This run uses the ASAP7 PDK with modified .lib files. The gates' delay, capacitance and power values were changed, so the results differ from those of the original ASAP7. The other PDK files (.lef, .gds, wire RC) are unchanged.

`config.mk`:
```
export PLATFORM = asap7
export DESIGN_NAME = mem_port_arbiter
export DESIGN_NICKNAME = d
export VERILOG_FILES = /design/src/rtl/mem_port_arbiter_pkg.sv /design/src/rtl/mem_beat_counter.sv /design/src/rtl/mem_port_arbiter.sv
export SDC_FILE = /design/constraint.sdc
export NUM_CORES = 1
export LEC_CHECK = 0
export ABC_AREA = 1
export BC_NLDM_LIB_FILES = /design/modified/asap7sc7p5t_AO_RVT_FF_nldm_211120.lib /design/modified/asap7sc7p5t_INVBUF_RVT_FF_nldm_220122.lib /design/modified/asap7sc7p5t_OA_RVT_FF_nldm_211120.lib /design/modified/asap7sc7p5t_SIMPLE_RVT_FF_nldm_211120.lib /design/modified/asap7sc7p5t_SEQ_RVT_FF_nldm_220123.lib
export BUFFER_PORTS_ARGS = -buffer_cell BUFx4_ASAP7_75t_R
export CELL_PAD_IN_SITES_DETAIL_PLACEMENT = 1
export CELL_PAD_IN_SITES_GLOBAL_PLACEMENT = 2
export CORE_MARGIN = 2.5
export CORE_UTILIZATION = 30
export CORNER = BC
export CTS_BUF_LIST = BUFx4_ASAP7_75t_R BUFx8_ASAP7_75t_R BUFx16f_ASAP7_75t_R
export CTS_CLUSTER_SIZE = 14
export DETAILED_ROUTE_END_ITERATION = 10
export GPL_TIMING_DRIVEN = 0
export PLACE_DENSITY = 0.88
export REMOVE_ABC_BUFFERS = 1
export SLEW_MARGIN = 10
export SYNTH_ARGS = -nofsm -noshare
export SYNTH_HDL_FRONTEND = slang
export SYNTH_SLANG_ARGS = --single-unit
```
`constraint.sdc`:
```
# times in ps, capacitances in fF
create_clock -name clk -period 160 [get_ports clk]
set_input_delay 24 -clock clk [delete_from_list [all_inputs] [get_ports clk]]
set_output_delay 24 -clock clk [all_outputs]
set_load 2 [all_outputs]
```
`src/rtl/mem_port_arbiter_pkg.sv`:
```
`default_nettype none
// ============================================================================
// Module      : mem_port_arbiter_pkg
// Description : Shared types and constants for the memory port arbiter.
// Revision    : 1.0 - initial release
// ============================================================================
package mem_port_arbiter_pkg;

    typedef enum logic [1:0] {
        ST_IDLE  = 2'd0,
        ST_FETCH = 2'd1,
        ST_DATA  = 2'd2
    } arb_state_e;

    localparam int         VLEN_DEFAULT = 4;
    localparam int         WORD_STRIDE  = 4;
    localparam logic [1:0] FAIR_LIMIT   = 2'd2;

endpackage
`default_nettype wire

```
`src/rtl/mem_beat_counter.sv`:
```
`default_nettype none
// ============================================================================
// Module      : mem_beat_counter
// Description : Beat index and word-stride address generator for one access.
// Revision    : 1.0 - initial release
// ============================================================================
module mem_beat_counter
    import mem_port_arbiter_pkg::*;
#(
    parameter int ADDR_W = 32,
    parameter int VLEN   = VLEN_DEFAULT,
    parameter int BEAT_W = (VLEN > 1) ? $clog2(VLEN) : 1
) (
    input  logic              clk,
    input  logic              rst,
    input  logic              load_i,
    input  logic [ADDR_W-1:0] base_i,
    input  logic              advance_i,
    input  logic              vec_i,
    output logic [BEAT_W-1:0] beat_o,
    output logic [ADDR_W-1:0] addr_o,
    output logic              last_o
);

    logic [BEAT_W-1:0] beat_q, beat_d;
    logic [ADDR_W-1:0] addr_q, addr_d;

    always_comb begin
        beat_d = beat_q;
        addr_d = addr_q;
        if (load_i) begin
            beat_d = '0;
            addr_d = base_i;
        end else if (advance_i) begin
            beat_d = beat_q + BEAT_W'(1);
            addr_d = addr_q + ADDR_W'(WORD_STRIDE);   // wraps modulo 2^ADDR_W
        end
    end

    always_ff @(posedge clk) begin
        if (!rst) begin
            beat_q <= '0;
            addr_q <= '0;
        end else begin
            beat_q <= beat_d;
            addr_q <= addr_d;
        end
    end

    assign beat_o = beat_q;
    assign addr_o = addr_q;
    assign last_o = !vec_i || (beat_q == BEAT_W'(VLEN - 1));

endmodule
`default_nettype wire

```
`src/rtl/mem_port_arbiter.sv`:
```
`default_nettype none
// ============================================================================
// Module      : mem_port_arbiter
// Description : Shares one memory port between instruction fetch and data
//               (scalar or vector) requesters with a fetch-fairness rule.
// Revision    : 1.0 - initial release
// ============================================================================
module mem_port_arbiter
    import mem_port_arbiter_pkg::*;
#(
    parameter int   ADDR_W = 32,
    parameter int   DATA_W = 32,
    parameter int   VLEN   = VLEN_DEFAULT,
    localparam int  BEAT_W = (VLEN > 1) ? $clog2(VLEN) : 1
) (
    input  logic              clk,
    input  logic              rst,
    input  logic              if_req,
    input  logic [ADDR_W-1:0] if_addr,
    output logic [DATA_W-1:0] if_rdata,
    output logic              if_valid,
    input  logic              d_req,
    input  logic              d_we,
    input  logic              d_vec,
    input  logic [ADDR_W-1:0] d_addr,
    input  logic [DATA_W-1:0] d_wdata,
    output logic [BEAT_W-1:0] d_beat,
    output logic [DATA_W-1:0] d_rdata,
    output logic              d_valid,
    output logic              d_done,
    output logic              stall,
    output logic              mem_req,
    output logic              mem_we,
    output logic [ADDR_W-1:0] mem_addr,
    output logic [DATA_W-1:0] mem_wdata,
    input  logic [DATA_W-1:0] mem_rdata,
    input  logic              mem_ack
);

    arb_state_e        state_q, state_d;
    logic [1:0]        fair_q, fair_d;
    logic              we_q, vec_q;
    logic              if_valid_q, d_valid_q, d_done_q;
    logic [DATA_W-1:0] if_rdata_q, d_rdata_q;
    logic              grant_fetch, grant_data;
    logic              beat_last;
    logic              fetch_ack, data_ack;

    assign fetch_ack = (state_q == ST_FETCH) && mem_ack;
    assign data_ack  = (state_q == ST_DATA)  && mem_ack;

    // The IDLE cycle carrying a completion pulse makes no grant, so a
    // requester still holding req there is not re-served by accident.
    always_comb begin
        state_d     = state_q;
        fair_d      = fair_q;
        grant_fetch = 1'b0;
        grant_data  = 1'b0;
        case (state_q)
            ST_IDLE: begin
                if (!if_valid_q && !d_done_q) begin
                    if (if_req && (fair_q == FAIR_LIMIT || !d_req)) begin
                        grant_fetch = 1'b1;
                        state_d     = ST_FETCH;
                        fair_d      = 2'd0;
                    end else if (d_req) begin
                        grant_data = 1'b1;
                        state_d    = ST_DATA;
                        fair_d     = if_req ? fair_q + 2'd1 : 2'd0;
                    end
                end
            end
            ST_FETCH: if (mem_ack) state_d = ST_IDLE;
            ST_DATA:  if (mem_ack && beat_last) state_d = ST_IDLE;
            default:  state_d = ST_IDLE;
        endcase
    end

    always_ff @(posedge clk) begin
        if (!rst) begin
            state_q    <= ST_IDLE;
            fair_q     <= 2'd0;
            we_q       <= 1'b0;
            vec_q      <= 1'b0;
            if_valid_q <= 1'b0;
            d_valid_q  <= 1'b0;
            d_done_q   <= 1'b0;
            if_rdata_q <= '0;
            d_rdata_q  <= '0;
        end else begin
            state_q    <= state_d;
            fair_q     <= fair_d;
            if_valid_q <= fetch_ack;
            d_valid_q  <= data_ack;
            d_done_q   <= data_ack && beat_last;
            if (grant_fetch) begin
                we_q  <= 1'b0;
                vec_q <= 1'b0;
            end else if (grant_data) begin
                we_q  <= d_we;
                vec_q <= d_vec;
            end
            if (fetch_ack)
                if_rdata_q <= mem_rdata;
            if (data_ack && !we_q)
                d_rdata_q <= mem_rdata;
        end
    end

    mem_beat_counter #(
        .ADDR_W (ADDR_W),
        .VLEN   (VLEN),
        .BEAT_W (BEAT_W)
    ) u_beat_counter (
        .clk       (clk),
        .rst       (rst),
        .load_i    (grant_fetch || grant_data),
        .base_i    (grant_data ? d_addr : if_addr),
        .advance_i (data_ack && !beat_last),
        .vec_i     (vec_q),
        .beat_o    (d_beat),
        .addr_o    (mem_addr),
        .last_o    (beat_last)
    );

    assign mem_req   = (state_q != ST_IDLE);
    assign mem_we    = mem_req && we_q;
    assign mem_wdata = ((state_q == ST_DATA) && we_q) ? d_wdata : '0;
    assign stall     = if_req && !fetch_ack;
    assign if_valid  = if_valid_q;
    assign if_rdata  = if_rdata_q;
    assign d_valid   = d_valid_q;
    assign d_done    = d_done_q;
    assign d_rdata   = d_rdata_q;

endmodule
`default_nettype wire

```
`asap7_excerpts/config.mk`:
```
# Some lines of asap7/config.mk
# A value set with ?= is a default, which the design's own settings replace.
export DONT_USE_CELLS          = *x1p*_ASAP7* *xp*_ASAP7*
export DONT_USE_CELLS          += SDF* ICG*
export MIN_ROUTING_LAYER       ?= M2
export MIN_CLK_ROUTING_LAYER   ?= M4
export MAX_ROUTING_LAYER       ?= M7
```
`asap7_excerpts/tech.lef`:
```
# Some lines of asap7/lef/asap7_tech_1x_201209.lef
LAYER M1
  TYPE ROUTING ;
  DIRECTION VERTICAL ;
  PITCH 0.036 ;
  WIDTH 0.018 ;
END M1
LAYER M2
  TYPE ROUTING ;
  DIRECTION HORIZONTAL ;
  WIDTH 0.018 ;
  PITCH 0.045 0.036 ;
END M2
LAYER M3
  TYPE ROUTING ;
  DIRECTION VERTICAL ;
  PITCH 0.036 ;
  WIDTH 0.018 ;
END M3
LAYER M4
  TYPE ROUTING ;
  DIRECTION HORIZONTAL ;
  PITCH 0.048 ;
  WIDTH 0.024 ;
END M4
LAYER M5
  TYPE ROUTING ;
  DIRECTION VERTICAL ;
  PITCH 0.048 ;
  WIDTH 0.024 ;
END M5
LAYER M6
  TYPE ROUTING ;
  DIRECTION HORIZONTAL ;
  PITCH 0.064 ;
  WIDTH 0.032 ;
END M6
LAYER M7
  TYPE ROUTING ;
  DIRECTION VERTICAL ;
  PITCH 0.064 ;
  WIDTH 0.032 ;
  TYPE ROUTING ;
  DIRECTION VERTICAL ;
END M7
# Some lines of asap7/lef/asap7sc7p5t_28_R_1x_220121a.lef
SITE asap7sc7p5t
  CLASS CORE ;
  SIZE 0.054 BY 0.270 ;
END asap7sc7p5t
```
`asap7_excerpts/setRC.tcl`:
```
# Some lines of asap7/setRC.tcl
# kohm/um and fF/um, for estimates until the routed wires are extracted.
set_layer_rc -layer M2 -resistance 4.62311E-02 -capacitance 1.84542E-01
set_layer_rc -layer M3 -resistance 3.63251E-02 -capacitance 1.53955E-01
set_layer_rc -layer M4 -resistance 2.03083E-02 -capacitance 1.89434E-01
set_layer_rc -layer M5 -resistance 1.93005E-02 -capacitance 1.71593E-01
set_layer_rc -layer M6 -resistance 1.18619E-02 -capacitance 1.76146E-01
set_layer_rc -layer M7 -resistance 1.25311E-02 -capacitance 1.47030E-01
set_wire_rc -signal -resistance 3.23151E-02 -capacitance 1.73323E-01
set_wire_rc -clock -resistance 5.13971E-02 -capacitance 1.44549E-01
```
`asap7_excerpts/modified/cells.lib`:
```
/* modified .lib: these are not the original PDK's values */
/* An excerpt, not the whole library; the values are the modified ones that the flow read. Cells:
   for some kinds of gate, the type with the most total area after synthesis. Some cells of the
   worst setup path after synthesis are included. Some of that path's arcs have their delay table,
   with only the index points near the path's slews and loads. Of an arc's conditions, only those
   that set its delay on the path are kept. Further tables are examples, with their first few index
   points only. Units and nominal conditions, the same in each file, are given once. Other cells,
   attributes and tables are omitted. */
/* /design/modified/asap7sc7p5t_AO_RVT_FF_nldm_211120.lib (modified) */
library (asap7sc7p5t_AO_RVT_FF_nldm_211120) {
  delay_model : table_lookup;
  capacitive_load_unit (1,ff);
  leakage_power_unit : "1pW";
  time_unit : "1ps";
  voltage_unit : "1V";
  input_threshold_pct_fall : 50;
  input_threshold_pct_rise : 50;
  nom_voltage : 0.77;
  output_threshold_pct_fall : 50;
  output_threshold_pct_rise : 50;
  slew_lower_threshold_pct_fall : 10;
  slew_lower_threshold_pct_rise : 10;
  slew_upper_threshold_pct_fall : 90;
  slew_upper_threshold_pct_rise : 90;
  lu_table_template (delay_template_7x7_x1) {
    variable_1 : input_net_transition;
    variable_2 : total_output_net_capacitance;
  }
  power_lut_template (power_template_7x7_x1) {
    variable_1 : input_transition_time;
    variable_2 : total_output_net_capacitance;
  }
  cell (AO21x1_ASAP7_75t_R) {
    area : 0.08748;
    leakage_power () {
      value : 212.419;
    }
    pin (Y) {
      direction : output;
      function : "(A1 * A2) + (B)";
      max_capacitance : 46.08;
      timing () {
        related_pin : "A1";
        timing_sense : positive_unate;
        timing_type : combinational;
        cell_rise (delay_template_7x7_x1) {
          index_1 ("5, 10");
          index_2 ("0.72, 1.44, 2.88");
          values ( \
            "6.52192, 7.72507, 9.8801", \
            "6.9863, 8.19142, 10.3436" \
          );
        }
      }
      internal_power () {
        related_pin : "B";
        when : "(!A1 * !A2)";
        rise_power (power_template_7x7_x1) {
          index_1 ("5, 10");
          index_2 ("0.72, 1.44, 2.88");
          values ( \
            "0.0847028, 0.0886876, 0.0921434", \
            "0.0806358, 0.0839147, 0.0874915" \
          );
        }
      }
    }
    pin (A1) {
      direction : input;
      capacitance : 0.613808;
    }
    pin (A2) {
      direction : input;
      capacitance : 0.627831;
    }
    pin (B) {
      direction : input;
      capacitance : 0.628118;
    }
  }
}
/* /design/modified/asap7sc7p5t_INVBUF_RVT_FF_nldm_220122.lib (modified) */
library (asap7sc7p5t_INVBUF_RVT_FF_nldm_211120) {
  lu_table_template (delay_template_7x7_x1) {
    variable_1 : input_net_transition;
    variable_2 : total_output_net_capacitance;
  }
  cell (BUFx2_ASAP7_75t_R) {
    area : 0.0729;
    leakage_power () {
      value : 125.249;
    }
    pin (Y) {
      direction : output;
      function : "A";
      max_capacitance : 92.16;
      timing () {
        related_pin : "A";
        timing_sense : positive_unate;
        timing_type : combinational;
        cell_rise (delay_template_7x7_x1) {
          index_1 ("5, 10");
          index_2 ("1.44, 2.88");
          values ( \
            "7.82813, 9.23894", \
            "8.76875, 10.176" \
          );
        }
      }
    }
    pin (A) {
      direction : input;
      capacitance : 0.507797;
    }
  }
  cell (INVx1_ASAP7_75t_R) {
    area : 0.04374;
    leakage_power () {
      value : 75.3434;
    }
    pin (Y) {
      direction : output;
      function : "!A";
      max_capacitance : 46.08;
    }
    pin (A) {
      direction : input;
      capacitance : 0.724739;
    }
  }
  cell (INVx2_ASAP7_75t_R) {
    area : 0.05832;
    pin (Y) {
      direction : output;
      function : "!A";
      max_capacitance : 92.16;
      timing () {
        related_pin : "A";
        timing_sense : negative_unate;
        timing_type : combinational;
        cell_rise (delay_template_7x7_x1) {
          index_1 ("5, 10, 20, 40");
          index_2 ("1.44, 2.88, 5.76");
          values ( \
            "4.25531, 5.94655, 9.31213", \
            "5.46138, 7.42046, 10.7274", \
            "7.18529, 9.79872, 13.7798", \
            "9.55086, 13.0075, 18.4093" \
          );
        }
      }
    }
    pin (A) {
      direction : input;
      capacitance : 1.39968;
    }
  }
}
/* /design/modified/asap7sc7p5t_OA_RVT_FF_nldm_211120.lib (modified) */
library (asap7sc7p5t_OA_RVT_FF_nldm_211120) {
  lu_table_template (delay_template_7x7_x1) {
    variable_1 : input_net_transition;
    variable_2 : total_output_net_capacitance;
  }
  power_lut_template (power_template_7x7_x1) {
    variable_1 : input_transition_time;
    variable_2 : total_output_net_capacitance;
  }
  cell (OA21x2_ASAP7_75t_R) {
    area : 0.10206;
    leakage_power () {
      value : 156.279;
    }
    pin (Y) {
      direction : output;
      function : "(A1 * B) + (A2 * B)";
      max_capacitance : 92.16;
      internal_power () {
        related_pin : "B";
        when : "(!A1 * A2)";
        rise_power (power_template_7x7_x1) {
          index_1 ("5, 10");
          index_2 ("1.44, 2.88");
          values ( \
            "0.148137, 0.154992", \
            "0.144112, 0.150512" \
          );
        }
      }
    }
    pin (A1) {
      direction : input;
      capacitance : 0.537971;
    }
    pin (A2) {
      direction : input;
      capacitance : 0.564186;
    }
    pin (B) {
      direction : input;
      capacitance : 0.553599;
    }
  }
  cell (OAI21x1_ASAP7_75t_R) {
    area : 0.11664;
    pin (Y) {
      direction : output;
      function : "(!A1 * !A2) + (!B)";
      max_capacitance : 46.08;
      timing () {
        related_pin : "B";
        timing_sense : negative_unate;
        timing_type : combinational;
        when : "(!A1 * A2)";
        cell_fall (delay_template_7x7_x1) {
          index_1 ("5, 10");
          index_2 ("1.44, 2.88, 5.76");
          values ( \
            "6.19939, 8.49514, 13.0398", \
            "7.30646, 9.59221, 14.1678" \
          );
        }
      }
    }
    pin (A1) {
      direction : input;
      capacitance : 1.07811;
    }
    pin (A2) {
      direction : input;
      capacitance : 0.93866;
    }
    pin (B) {
      direction : input;
      capacitance : 1.19963;
    }
  }
}
/* /design/modified/asap7sc7p5t_SIMPLE_RVT_FF_nldm_211120.lib (modified) */
library (asap7sc7p5t_SIMPLE_RVT_FF_nldm_250407) {
  lu_table_template (delay_template_7x7) {
    variable_1 : input_net_transition;
    variable_2 : total_output_net_capacitance;
  }
  cell (AND2x2_ASAP7_75t_R) {
    area : 0.08748;
    cell_leakage_power : 165.415;
    leakage_power () {
      value : 165.415;
    }
    pin (Y) {
      direction : output;
      function : "(A * B)";
      max_capacitance : 92.16;
      timing () {
        related_pin : "B";
        timing_sense : positive_unate;
        timing_type : combinational;
        cell_fall (delay_template_7x7) {
          index_1 ("10, 20, 40");
          index_2 ("5.76, 11.52, 23.04");
          values ( \
            "13.1997, 17.4549, 25.6824", \
            "15.1514, 19.4015, 27.6314", \
            "18.2306, 22.5285, 30.7599" \
          );
        }
      }
    }
    pin (A) {
      direction : input;
      capacitance : 0.695598;
    }
    pin (B) {
      direction : input;
      capacitance : 0.709724;
    }
  }
  cell (NAND2x1_ASAP7_75t_R) {
    area : 0.08748;
    cell_leakage_power : 134.362;
    leakage_power () {
      value : 134.362;
    }
    pin (Y) {
      direction : output;
      function : "(!A) + (!B)";
      max_capacitance : 46.08;
      timing () {
        related_pin : "A";
        timing_sense : negative_unate;
        timing_type : combinational;
        cell_rise (delay_template_7x7) {
          index_1 ("5, 10, 20");
          index_2 ("0.72, 1.44");
          values ( \
            "6.2815, 7.90333", \
            "7.60912, 9.24064", \
            "9.95838, 11.8996" \
          );
        }
      }
    }
    pin (A) {
      direction : input;
      capacitance : 1.02503;
    }
    pin (B) {
      direction : input;
      capacitance : 1.02652;
    }
  }
  cell (NOR2x1_ASAP7_75t_R) {
    area : 0.08748;
    cell_leakage_power : 103.673;
    leakage_power () {
      value : 103.673;
    }
    pin (Y) {
      direction : output;
      function : "(!A * !B)";
      max_capacitance : 46.08;
      timing () {
        related_pin : "A";
        timing_sense : negative_unate;
        timing_type : combinational;
        cell_fall (delay_template_7x7) {
          index_1 ("20, 40");
          index_2 ("1.44, 2.88, 5.76");
          values ( \
            "12.6612, 16.3774, 22.9963", \
            "16.3617, 21.1912, 29.0685" \
          );
        }
      }
    }
    pin (A) {
      direction : input;
      capacitance : 0.958707;
    }
    pin (B) {
      direction : input;
      capacitance : 0.971687;
    }
  }
  cell (NOR2x2_ASAP7_75t_R) {
    area : 0.1458;
    pin (Y) {
      direction : output;
      function : "(!A * !B)";
      max_capacitance : 92.16;
      timing () {
        related_pin : "B";
        timing_sense : negative_unate;
        timing_type : combinational;
        cell_rise (delay_template_7x7) {
          index_1 ("10, 20, 40");
          index_2 ("1.44, 2.88");
          values ( \
            "7.25594, 9.29212", \
            "8.97979, 11.677", \
            "11.293, 14.7894" \
          );
        }
      }
    }
    pin (A) {
      direction : input;
      capacitance : 1.85531;
    }
    pin (B) {
      direction : input;
      capacitance : 1.95939;
    }
  }
  cell (OR2x2_ASAP7_75t_R) {
    area : 0.08748;
    cell_leakage_power : 180.49;
    leakage_power () {
      value : 180.49;
    }
    pin (Y) {
      direction : output;
      function : "(A) + (B)";
      max_capacitance : 92.16;
      timing () {
        related_pin : "A";
        timing_sense : positive_unate;
        timing_type : combinational;
        cell_rise (delay_template_7x7) {
          index_1 ("5, 10, 20");
          index_2 ("1.44, 2.88, 5.76");
          values ( \
            "9.57008, 11.1481, 13.93", \
            "10.6157, 12.1897, 14.9768", \
            "12.5866, 14.1605, 16.9401" \
          );
        }
      }
    }
    pin (A) {
      direction : input;
      capacitance : 0.608566;
    }
    pin (B) {
      direction : input;
      capacitance : 0.606365;
    }
  }
  cell (XOR2x2_ASAP7_75t_R) {
    area : 0.16038;
    cell_leakage_power : 307.554;
    leakage_power () {
      value : 307.554;
    }
    pin (Y) {
      direction : output;
      function : "(A * !B) + (!A * B)";
      max_capacitance : 92.16;
      timing () {
        related_pin : "A";
        timing_sense : non_unate;
        timing_type : combinational;
        cell_rise (delay_template_7x7) {
          index_1 ("5, 10, 20");
          index_2 ("1.44, 2.88, 5.76");
          values ( \
            "21.3585, 23.7489, 27.8181", \
            "22.7152, 25.1094, 29.1778", \
            "25.0748, 27.471, 31.5419" \
          );
        }
      }
    }
    pin (A) {
      direction : input;
      capacitance : 0.906202;
    }
    pin (B) {
      direction : input;
      capacitance : 0.984383;
    }
  }
}
/* /design/modified/asap7sc7p5t_SEQ_RVT_FF_nldm_220123.lib (modified) */
library (asap7sc7p5t_SEQ_RVT_FF_nldm_220123) {
  lu_table_template (delay_template_7x7) {
    variable_1 : input_net_transition;
    variable_2 : total_output_net_capacitance;
  }
  power_lut_template (passive_power_template_7x1) {
    variable_1 : input_transition_time;
  }
  cell (DFFHQNx1_ASAP7_75t_R) {
    area : 0.2916;
    leakage_power () {
      value : 354.14;
    }
    pin (QN) {
      direction : output;
      function : "IQN";
      max_capacitance : 46.08;
      timing () {
        related_pin : "CLK";
        timing_sense : non_unate;
        timing_type : rising_edge;
        cell_rise (delay_template_7x7) {
          index_1 ("5, 10, 20");
          index_2 ("2.88, 5.76");
          values ( \
            "33.1757, 40.2866", \
            "34.3763, 41.5033", \
            "36.4031, 43.5153" \
          );
        }
      }
    }
    pin (CLK) {
      direction : input;
      capacitance : 0.485469;
      internal_power () {
        when : "(!D * !QN)";
        fall_power (passive_power_template_7x1) {
          index_1 ("5, 10, 20");
          values ( \
            "0.671543, 0.666122, 0.661298" \
          );
        }
      }
    }
    pin (D) {
      direction : input;
      capacitance : 0.577855;
    }
    ff (IQN,IQNN) {
      clocked_on : "CLK";
      next_state : "!D";
    }
  }
}
```
Results with the modified .lib:
# Word-level counts from Yosys, hierarchy flattened
# Cells that the tools add are included.
# totals
output_inout_bits	136
inputBits	135
reg_bits	107
elab_cells	72
# classes
addsub	3
eq_ne	8
bitwise	1
n_reduce_logical	29
mux	20
# op_table
operator	n
two-way mux 32 bit	4
adder 32 x 3 -> 32 bit (second input constant)	1
two-way mux 2 bit	8
logical AND 1 bit	11
zero test 1 bit	7
two-way mux 1 bit	7
equality test 2 bit (second input constant)	3
case mux 2 bit (3 select lines)	1
nonzero test 2 bit	3
adder 2 x 1 -> 2 bit (second input constant)	2
inequality test 2 bit (second input constant)	2
AND reduction 4 bit	1
OR reduction 2 bit	2
logical OR 1 bit	3
inequality test 3 bit (second input constant)	1
AND reduction 3 bit	1
equality test 2 x 1 -> 1 bit (second input constant)	1
zero test 2 bit	1
inequality test 2 x 1 -> 1 bit (second input constant)	1
inverter 1 bit	1

# Longest topological paths before layout
# depth
ltp_word	8
mapped_depth	9
mapped_depth_nobuf	8

# Hierarchy
# From an unflattened synthesis, not the netlist that was laid out.
# hier_totals
hier_cells	835
area_unflattened_um2	100.719
# modules_own_cells
module	seq_area_each_um2	area_each_um2	n_inst	cells_each
mem_port_arbiter	21.287	62.344	1	521
mem_beat_counter	9.914	38.375	1	314

# Least setup slack after synthesis
# Ideal clock, no wire load.
# synth_path
path_kind	reg2reg
from	reg u_beat_counter.addr_q[4], in the netlist u_beat_counter.addr_o[4]
to	reg u_beat_counter.addr_q[8], in the netlist u_beat_counter.addr_o[8]
t_required_ps	148.2
setup_time_ps	11.8
path_slack_ps	38.7
synth_period_minus_slack_ps	121.3
path_buffers	0
stages_incl_launch_ff	8
t_arrival_ps	109.5
path_cell_list	DFFHQNx1 > NOR2x1 > AND2x2 > AND2x2 > INVx2 > OA21x2 > OAI21x1 > NOR2x2
# synth_between
elab_chain_cells	3
# synth_lines
element	line	source
start: declaration	mem_beat_counter.sv:26	logic [ADDR_W-1:0] addr_q, addr_d;
start signal: assignment	mem_beat_counter.sv:46	addr_q <= addr_d;
adder 32 x 3 -> 32 bit	mem_beat_counter.sv:36	addr_d = addr_q + ADDR_W'(WORD_STRIDE);
two-way mux 32 bit	mem_beat_counter.sv:34	end else if (advance_i) begin
two-way mux 32 bit	mem_beat_counter.sv:31	if (load_i) begin
# No other way between the ends. The select of a mux whose other input is x is not followed.
# A chain may end at the register's enable or synchronous reset.

# Final worst setup path
# layout_path
from	reg state_q[1]
to	reg d_rdata_q[9], in the netlist d_rdata[9]
# layout_between
elab_chain_cells	3
# layout_lines
element	line	source
start: declaration	mem_port_arbiter.sv:40	arb_state_e state_q, state_d;
start signal: assignment	mem_port_arbiter.sv:91	state_q <= state_d;
equality test 2 bit	mem_port_arbiter.sv:50	assign data_ack = (state_q == ST_DATA) && mem_ack;
logical AND 1 bit	mem_port_arbiter.sv:50	
logical AND 1 bit	mem_port_arbiter.sv:105	if (data_ack && !we_q)
end signal: assignment	mem_port_arbiter.sv:106	d_rdata_q <= mem_rdata;
end: declaration	mem_port_arbiter.sv:44	logic [DATA_W-1:0] if_rdata_q, d_rdata_q;
# No other way between the ends.

# Cells and area after synthesis, for the excerpt's cell types
# synth_cells_by_type
lib_cell	n	total_area_um2
DFFHQNx1	107	31.201
AO21x1	106	9.273
OA21x2	79	8.063
AND2x2	73	6.386
INVx1	117	5.118
BUFx2	67	4.884
NOR2x1	28	2.449
OAI21x1	15	1.750
NAND2x1	19	1.662
XOR2x2	3	0.481
INVx2	8	0.467
NOR2x2	3	0.437
OR2x2	2	0.175
types not in the excerpt (19)	170	20.106
all cells	797	92.452

# Slew, load and delay along the worst setup path after synthesis
# Ideal clock, no wire load.
# synth_launch
path_kind	reg2reg
launch_clk_at_ps	0.0
# synth_path_arcs
lib_cell	pins	edges	in_slew_ps	fanout	load_cap_fF	cell_delay_ps	t_out_ps
DFFHQNx1	CLK -> QN	rise -> rise	0.0	5	3.92	34.5	34.5
NOR2x1	A -> Y	rise -> fall	24.8	3	2.19	15.6	50.2
AND2x2	B -> Y	fall -> fall	18.1	7	5.81	14.8	65.0
AND2x2	A -> Y	fall -> fall	10.8	5	5.67	13.9	78.8
INVx2	A -> Y	fall -> rise	10.6	2	1.16	5.2	84.0
OA21x2	A1 -> Y	rise -> rise	5.7	1	1.20	12.1	96.1
OAI21x1	B -> Y	rise -> fall	6.3	1	1.96	7.3	103.4
NOR2x2	B -> Y	fall -> rise	10.4	1	0.58	6.1	109.5
# synth_path_end
t_arrival_ps	109.5
t_required_ps	148.2
path_slack_ps	38.7

Results with the modified .lib:
==> impl_metrics.json <==
{
  "clk_pin_slew_ps": 24,
  "hold_path_class": "input port to flip-flop",
  "firstDrtPassIters": 4,
  "antenna_left": 0,
  "area_delta_synth_final_pct": 34.7,
  "drv_cap": 0,
  "dpl.cell_count": 1117,
  "cts_buffer_depth": 2,
  "power_density_mw_per_mm2": 24600,
  "cts_tree": "built",
  "vdd_ir_drop_max_v": 0.00522,
  "total_power_mw": 3.06,
  "ys.warnings.count": 1,
  "syn_area_per_cell_um2": 0.116,
  "synth_seq_area_share_pct": 33.7,
  "clock_skew_ps": 4.12,
  "wl_per_cell_um": 2.96,
  "grtUsageTotal_pct": 7.90,
  "die_area_um2": 509,
  "drive_gt1_share_pct": 52.1,
  "core_um2": 302,
  "preCtsSetupSlack_ps": -94.2,
  "fin_area_um2": 124,
  "vias": 8020,
  "dp_hpwl_um": 2570,
  "htreeDepth": 3,
  "root_buffer": "BUFx4",
  "layout_commonest_cell": "BUFx4",
  "slew_headroom_pct": 65.2,
  "post-route-period-util_pct": 99.4,
  "netlist_instances": 797,
  "synth_seq_cells": 107,
  "arrival_ps": 185,
  "grt_pass1_vias": 7758,
  "fill_cells": 1963,
  "drtIter0Drc": 157,
  "final_cell_mix": "279 x BUFx4, 114 x INVx1, 106 x AO21x1, 104 x DFFHQNx1, 79 x OA21x2",
  "insertion_delay_ps": 32,
  "grtUsagem2_pct": 15.1,
  "setup_ws_ps": 0.885,
  "yosysUniqueCellTypes": 32,
  "grt.m4_usage_pct": 6.52,
  "worst_setup_path_start_kind": "flip-flop",
  "min_period_ps": 159,
  "hold_violations": 0,
  "setup_viol": 0,
  "worst_pin_slew_ps": 111,
  "syn_area_um2": 92.5,
  "portBuffers": 270,
  "die_x_um": 22.6,
  "overflow": 0,
  "dpl_cell_area_um2": 118,
  "nets": 1169,
  "drc": 0,
  "layout.cells.non_filler": 1167,
  "maxSlewViolCount": 0,
  "cts_buffers": 9,
  "fmax_mhz": 6280,
  "leakage_nw": 153,
  "endpoint_kind": "flip-flop",
  "grtUsagem3_pct": 13.8,
  "grt_max_degree": 75,
  "crit_chain": "INVx2 -> AND3x4 -> NAND2x1 -> OA211x2",
  "num_rows": 64,
  "gp_congestion": 0.549,
  "grt_pass1_wl_um": 4870,
  "initial_core_util_pct": 30.6,
  "ios": 271,
  "n_antenna_cell": 0,
  "via_per_inst": 6.87,
  "cp_max_fo": 37,
  "crit_required_ps": 186,
  "drt_wl_total_um": 3460,
  "criticalPathCategory": "flip-flop to flip-flop",
  "top_usage_layer": "M2",
  "fin_hold_ws_ps": 1.41,
  "outcome": "complete, no violations",
  "slowest_delay_ps": 43,
  "cts.sinks": 107,
  "die_h_um": 22.6,
  "critPathSlowestCell": "NAND2x1"
}
[metal layers]
layer,wire [µm],vias to the layer above
M2,1230,4275
M4,536,148
M1,-,3081
M7,0,-
M3,1420,516
M5,273,0
M6,0,0
[synthesized netlist by cell type]
| master | n | area share, % |
|---|---|---|
| INVx1 | 117 | 5.5 |
| DFFHQNx1 | 107 | 34 |
| AO21x1 | 106 | 10 |
| OA21x2 | 79 | 8.7 |
| AND2x2 | 73 | 6.9 |
| BUFx2 | 67 | 5.3 |
| AOI21x1 | 58 | 7.3 |
| AND3x1 | 35 | 3.3 |
| OA211x2 | 32 | 4.0 |
| NOR2x1 | 28 | 2.6 |
| NAND2x1 | 19 | 1.8 |
| OAI21x1 | 15 | 1.9 |
| INVx2 | 8 | 0.50 |
| NAND3x1 | 7 | 1.2 |
| BUFx6f | 6 | 0.95 |
| AO32x1 | 5 | 0.63 |
| BUFx4f | 4 | 0.50 |
| AND2x4 | 3 | 0.47 |
| AND4x1 | 3 | 0.33 |
| AO31x2 | 3 | 0.76 |
| AOI211x1 | 3 | 0.57 |
| NOR2x2 | 3 | 0.47 |
| XOR2x2 | 3 | 0.52 |
| AND3x4 | 2 | 0.44 |
| AOI221x1 | 2 | 0.44 |
| BUFx3 | 2 | 0.19 |
| OR2x2 | 2 | 0.19 |
| AND3x2 | 1 | 0.11 |
| AO22x1 | 1 | 0.14 |
| INVx3 | 1 | 0.079 |
| NAND2x2 | 1 | 0.16 |
| OR3x1 | 1 | 0.095 |
[cell families (layout without fill, tap and decap cells)]
family	count (synthesis)	after routing	synth area share [%]
simple gates	178	185	18.2
compound gates	304	304	34.5
buf+inv	205	440	13.0
flops	107	107	33.7
xor+xnor	3	3	0.520
[final cells by class]
cell class	count	area, µm²	area share [%]
Clock buffer	9	0.919	0.738
Clock inverter	7	1.63	1.31
Inverter	126	5.76	4.63
Multi-Input combinational cell	492	50.5	40.6
Sequential cell	107	31.3	25.1
Tap cell	128	3.73	3.00
Timing Repair Buffer	298	30.7	24.6
[state kept, by name, indices dropped and copies added, names as in the netlist, 2 cells and up]
signal,flops
state_q,2
if_rdata,32
u_beat_counter.addr_o,32
u_beat_counter.beat_o,2
fair_q,2
d_rdata,32
[stage by stage]
| stage | utilization (%) | setup TNS [ps] |
|---|---|---|
| final | 41.2 | 0 |
| after global routing | 41.2 | -72.4 |
| after CTS | 40.8 | 0 |
| after detailed placement | 38.9 | -8816 |
| after global placement | 38.8 | -9011 |
| after floorplan | - | -2590 |
[timing repair]
action	4_1_cts	5_1_grt
hold buffers	1	1
hold endpoints to repair	1	1
gates resized for setup	16	6
endpoints found under the setup margin	136	59
cloned	5	2
setup buffers	18	7
pin swaps	5	1
[worst paths after layout]
path / start / endpoint / slack (ps) / cells past startpoint
worst max-delay path: state_q[1] / d_rdata[9] / 0.9 / 4
worst min-delay path: mem_rdata[12] / if_rdata[12] / 1 / 2
worst max register to register: state_q[1] / d_rdata[9] / 0.9 / 4
worst min register to register: vec_q / vec_q / 26 / 1
[power by group]
part / switching (mW) / internal (mW)
Sequential: 0.0975 / 1.09
Clock: 0.412 / 0.174
Combinational: 0.689 / 0.595
Total: 1.20 / 1.86
[critical path, delay by kind of cell, from the launching register on]
family / cells / cell delay, ps
buf+inv: 1 / 12
compound gates: 1 / 23
flops: 1 / 40
simple gates: 2 / 59
(Power assumes the default switching activity.)
